## src/rtl/uart_pkg.sv

```systemverilog
// Shared types and constants for the UART transmit arbiter.
package uart_pkg;

    typedef enum logic [1:0] {
        ST_IDLE  = 2'd0,
        ST_START = 2'd1,
        ST_DATA  = 2'd2,
        ST_STOP  = 2'd3
    } state_e;

    localparam int unsigned NUM_REQ    = 4;
    localparam int unsigned IDX_W      = 2;
    localparam int unsigned DATA_BITS  = 8;
    localparam int unsigned FRAME_BITS = 10;

    function automatic logic [NUM_REQ-1:0] onehot(input logic [IDX_W-1:0] idx);
        logic [NUM_REQ-1:0] v;
        v = '0;
        v[idx] = 1'b1;
        return v;
    endfunction

endpackage

```

## src/rtl/uart_rr_pick.sv

```systemverilog
// Combinational round-robin picker: first asserted request after last_i, searching upward.
module uart_rr_pick
    import uart_pkg::*;
(
    input  logic [NUM_REQ-1:0] req_i,
    input  logic [IDX_W-1:0]   last_i,
    output logic               valid_o,
    output logic [IDX_W-1:0]   idx_o
);

    logic [IDX_W-1:0] cand;

    always_comb begin
        valid_o = 1'b0;
        idx_o   = last_i;
        cand    = '0;
        // Offsets 1..NUM_REQ; the last offset wraps back onto last_i itself.
        for (int unsigned k = 1; k <= NUM_REQ; k++) begin
            cand = last_i + IDX_W'(k);
            if (!valid_o && req_i[cand]) begin
                valid_o = 1'b1;
                idx_o   = cand;
            end
        end
    end

endmodule

```

## src/rtl/uart_tx_arbiter.sv

```systemverilog
// Four-requester UART transmitter: round-robin arbitration in IDLE, then an 8N1 frame
// timed by a clk_in-domain bit-cycle counter.
module uart_tx_arbiter
    import uart_pkg::*;
#(
    parameter int unsigned Clock_Rate = 100000000,
    parameter int unsigned Baud_Rate  = 9600
) (
    input  logic        clk_in,
    input  logic        rst_in,
    input  logic [3:0]  req_in,
    input  logic [31:0] data_in,
    output logic [3:0]  ack_out,
    output logic [1:0]  grant_out,
    output logic        busy_out,
    output logic        tx_out
);

    localparam int unsigned CLKS_PER_BIT = Clock_Rate / Baud_Rate;
    localparam int unsigned CNT_W        = (CLKS_PER_BIT < 2) ? 1 : $clog2(CLKS_PER_BIT);
    localparam int unsigned BIT_W        = $clog2(DATA_BITS);
    localparam logic [CNT_W-1:0] CNT_LAST = CNT_W'(CLKS_PER_BIT - 1);
    localparam logic [BIT_W-1:0] BIT_LAST = BIT_W'(DATA_BITS - 1);

    if (CLKS_PER_BIT < 2) begin : g_rate_guard
        $error("uart_tx_arbiter: Clock_Rate / Baud_Rate must be at least 2");
    end

    if (FRAME_BITS != DATA_BITS + 2) begin : g_frame_guard
        $error("uart_tx_arbiter: frame must be start + data + stop");
    end

    state_e                 state_q;
    logic [CNT_W-1:0]       cnt_q;
    logic [BIT_W-1:0]       bit_q;
    logic [DATA_BITS-1:0]   shift_q;
    logic                   tx_q;
    logic                   busy_q;
    logic [NUM_REQ-1:0]     ack_q;
    logic [IDX_W-1:0]       grant_q;

    logic                   pick_valid;
    logic [IDX_W-1:0]       pick_idx;
    logic                   bit_end;

    uart_rr_pick u_pick (
        .req_i   (req_in),
        .last_i  (grant_q),
        .valid_o (pick_valid),
        .idx_o   (pick_idx)
    );

    assign bit_end = (cnt_q == CNT_LAST);

    always_ff @(posedge clk_in or posedge rst_in) begin
        if (rst_in) begin
            state_q <= ST_IDLE;
            cnt_q   <= '0;
            bit_q   <= '0;
            shift_q <= '0;
            tx_q    <= 1'b1;
            busy_q  <= 1'b0;
            ack_q   <= '0;
            grant_q <= '1;
        end else begin
            ack_q <= '0;
            case (state_q)
                ST_IDLE: begin
                    tx_q   <= 1'b1;
                    busy_q <= 1'b0;
                    cnt_q  <= '0;
                    bit_q  <= '0;
                    if (pick_valid) begin
                        state_q <= ST_START;
                        grant_q <= pick_idx;
                        shift_q <= data_in[{pick_idx, 3'b000} +: DATA_BITS];
                        ack_q   <= onehot(pick_idx);
                        tx_q    <= 1'b0;
                        busy_q  <= 1'b1;
                    end
                end
                ST_START: begin
                    if (bit_end) begin
                        state_q <= ST_DATA;
                        cnt_q   <= '0;
                        bit_q   <= '0;
                        tx_q    <= shift_q[0];
                        shift_q <= shift_q >> 1;
                    end else begin
                        cnt_q <= cnt_q + 1'b1;
                    end
                end
                ST_DATA: begin
                    if (bit_end) begin
                        cnt_q <= '0;
                        if (bit_q == BIT_LAST) begin
                            state_q <= ST_STOP;
                            tx_q    <= 1'b1;
                        end else begin
                            bit_q   <= bit_q + 1'b1;
                            tx_q    <= shift_q[0];
                            shift_q <= shift_q >> 1;
                        end
                    end else begin
                        cnt_q <= cnt_q + 1'b1;
                    end
                end
                ST_STOP: begin
                    if (bit_end) begin
                        state_q <= ST_IDLE;
                        cnt_q   <= '0;
                        busy_q  <= 1'b0;
                    end else begin
                        cnt_q <= cnt_q + 1'b1;
                    end
                end
                default: begin
                    state_q <= ST_IDLE;
                    tx_q    <= 1'b1;
                    busy_q  <= 1'b0;
                end
            endcase
        end
    end

    assign ack_out   = ack_q;
    assign grant_out = grant_q;
    assign busy_out  = busy_q;
    assign tx_out    = tx_q;

endmodule

```

## config.mk

```make
export PLATFORM = ihp-sg13g2
export DESIGN_NAME = uart_tx_arbiter
export DESIGN_NICKNAME = d
export VERILOG_FILES = /design/src/rtl/uart_pkg.sv /design/src/rtl/uart_rr_pick.sv /design/src/rtl/uart_tx_arbiter.sv
export SDC_FILE = /design/constraint.sdc
export NUM_CORES = 1
export LEC_CHECK = 0
export BUFFER_PORTS_ARGS = -buffer_cell sg13g2_buf_2
export CORE_UTILIZATION = 42
export DETAILED_ROUTE_END_ITERATION = 10
export PLACE_DENSITY = 0.72
export SYNTH_ARGS = -nofsm -noshare
export SYNTH_HDL_FRONTEND = slang
export SYNTH_SLANG_ARGS = --single-unit
```

## constraint.sdc

```tcl
create_clock -name clk_in -period 1.5 [get_ports clk_in]
set_input_delay 0 -clock clk_in [delete_from_list [all_inputs] [get_ports clk_in]]
set_output_delay 0 -clock clk_in [all_outputs]
set_load 0.05 [all_outputs]
```

==> flow_summary_export.csv <==
group,metric,value,unit
run_status,outcome,"finished, final reports clean",
sta,final.period_utilization,88.5,%
sta,drv_fanout,0,
floorplanning,coreArea,8530,um2
run,maxCapViolCount,0,
sta,fmax,0.753,GHz
routing,first_iter_violations,77,
sta,finalSetupViolations,0,
sta,finalSetupTns,0,ns
clock_network,cts_root_buf,"buf_4",
routing,avgRoutedWirePerCell,23.3,um
global_routing,grt_first_pass_wirelength,11.3,mm
global_routing,grt_pass1_vias,1959,
final_layout,design_area,4330,um2
floorplanning,dieArea,16700,um2
logic_synthesis,syn_nets,263,
final_layout,n_antenna_cell,0,
sta,relSlewSlack,89.9,%
final_layout,nNetsFinal,330,
critical_path,crit_top_cell,"a22oi_1",
sta,rsz0062_at_grt,"false",
logic_synthesis,synth_flop_cell,"dfrbpq_1",
global_routing,grt_max_degree,9,
clock_network,cts_tree,"done",
critical_path,max_stage_delay,0.24,ns
routing,drc_errors,0,
logic_synthesis,yosys.cell_types.count,34,
clock_network,clk_latency,0.23,ns
placement,hpwl,5.32,mm
logic_synthesis,synth_seq_cells,35,
placement,gp_congestion,0.589,
logic_synthesis,syn_area,3740,um2
final_layout,final_core_util,50.7,%
critical_path,worstSetupPathType,"flip-flop to flip-flop",
sta,worst_slew_pin_slew,0.253,ns
worst_hold_path,holdPathStages,3,
sta,min_period,1.33,ns
critical_path,path_cells,"nand4_1 -> nor4_2 -> nand3b_1 -> a22oi_1 -> buf_2 -> nand2b_1 -> a22oi_1",
worst_hold_path,hold_path_class,"primary input to flip-flop",
critical_path,cp.depth,7,
floorplanning,num_tap_cells,0,
power,p_leak,285,nW
floorplanning,pin_count,46,
logic_synthesis,ys_seq_area_share,45.9,%
clock_network,htreeDepth,3,
critical_path,worstPathArrival,1.42,ns
power,power.density,514,nW/um2
logic_synthesis,post_synth.cell_area_avg,16.6,um2
critical_path,crit_buf_inv,1,
floorplanning,dieWidth,129,um
routing,ant_nets,0,
clock_network,clkTransAtPathRegs,0.04,ns
global_routing,track_usage,6.15,%
placement,io_buffers,45,
sta,drv_slew,0,
routing,routed_wl,6.86,mm
logic_synthesis,syn_inst,225,
clock_network,numCtsBuffers,9,
critical_path,required,1.59,ns
global_routing,overflow,0,
sta,hold_viol_final,0,
placement,place_area,4170,um2
floorplanning,placementRows,24,
sta,finalClockSkew,0.00697,ns
placement,pre_cts_ws,0.125,ns
floorplanning,start_util,43.8,%
routing,num_vias,1814,
global_routing,antenna_found_initial,0,
critical_path,r2r_cells,7,
critical_path,cp_max_fo,7,
final_layout,area_growth,15.8,%
sta,worst_slack,0.172,ns
critical_path,path_delay_family,"simple AND/OR/NAND/NOR gates",
critical_path,end_kind,"flip-flop",
clock_network,clockBufferDepth,2,
floorplanning,dieHeight,129,um
routing,viasPerCell,6.15,
final_layout,drive_above_1_share,23.7,%
critical_path,worstSetupStartpointType,"flip-flop",
logic_synthesis,ys_warn_count,1,
routing,drtPass1Iterations,4,
critical_path,cp_slowest_cell,"dfrbpq_1",
final_layout,final_cell_mix,"buf_2 (50), dfrbpq_1 (35), nor2_1 (26), nand2_1 (21), buf_1 (17)",
final_layout,final_common_cell,"buf_2",
clock_network,cts.sinks,35,
power,ir_worst_vdd,5.48,mV
sta,whs,0.0451,ns
==> registers in the layout, indices dropped and copies added, names as in the netlist <==
name / count
cnt_q: 14
ack_out: 4
shift_q: 8
tx_out: 1
bit_q: 3
busy_out: 1
grant_out: 2
state_q: 2
==> what timing repair did <==
| action | CTS | global route |
|---|---|---|
| resized for setup | 0 | 2 |
| hold buffers | 0 | 0 |
| setup buffers | 0 | 0 |
| setup endpoints to repair | 0 | 8 |
==> cells by family (layout without fill, tap and decap cells) <==
| kind of cell | count (synthesis) | count (layout) | share of synthesized area, % |
|---|---|---|---|
| muxes | 12 | 12 | 6.36 |
| buffers and inverters | 22 | 92 | 5.53 |
| DFF | 35 | 35 | 45.9 |
| xor gates and xnor gates | 16 | 16 | 6.21 |
| and+or+nand+nor | 102 | 102 | 25.1 |
| AOI/OAI and AO/OA | 38 | 38 | 10.9 |
==> path summary, 6_finish.rpt <==
check / slack (ns) / to / startpoint
worst max-delay path: 0.17 / shift_q[6] / cnt_q[0]
worst min-delay path: 0.05 / shift_q[2] / data_in[10]
worst min register to register: 0.31 / shift_q[2] / shift_q[2]
max in group asynchronous: 0.99 / cnt_q[12] / rst_in
worst max register to register: 0.17 / shift_q[6] / cnt_q[0]
min in group asynchronous: 0.10 / cnt_q[0] / rst_in
==> synth_stat cells (7+ instances only) <==
library cell | count | area [um2]
dfrbpq_1 | 35 | 1710
nor2_1 | 26 | 189
nand2_1 | 21 | 152
o21ai_1 | 12 | 109
mux2_1 | 11 | 200
inv_1 | 10 | 54.4
a22oi_1 | 9 | 97.6
nand2b_1 | 9 | 81.6
nand3_1 | 9 | 81.6
xor2_1 | 9 | 131
a21oi_1 | 8 | 72.6
a221oi_1 | 8 | 116
and2_1 | 7 | 63.5
xnor2_1 | 7 | 102
==> routing by layer <==
metal   GRT usage [%]  up-vias  wire length, um
Metal5              0        -                0
Metal4         0.0572        0               95
Metal3           11.1       24             3460
Metal2           13.7      839             3300
Metal1              -      951                -
==> power breakdown <==
part           internal (mW)  switching [mW]
combinational          0.149           0.147
sequential              1.41          0.0745
clock                  0.229           0.217
==> per-stage QoR <==
stage	power, mW	std cells
floorplan	1.69	225
global placement	1.78	281
detailed placement	1.79	281
CTS	2.24	295
global route	2.32	295
finish	2.22	295
==> final cells by class <==
type	count	area [um2]
Multi-Input combinational cell	168	1820
Clock buffer	9	131
Sequential cell	35	1710
Fill cell	501	4210
Inverter	11	61.7
Timing Repair Buffer	67	577
Clock inverter	5	27.2
==> tightest hold or removal path, cell delays in order <==
cell and delay [ns]:
buf_2 0.05, a221oi_1 0.08, a22oi_1 0.07
No activity file was read; power rests on OpenSTA's default activity.
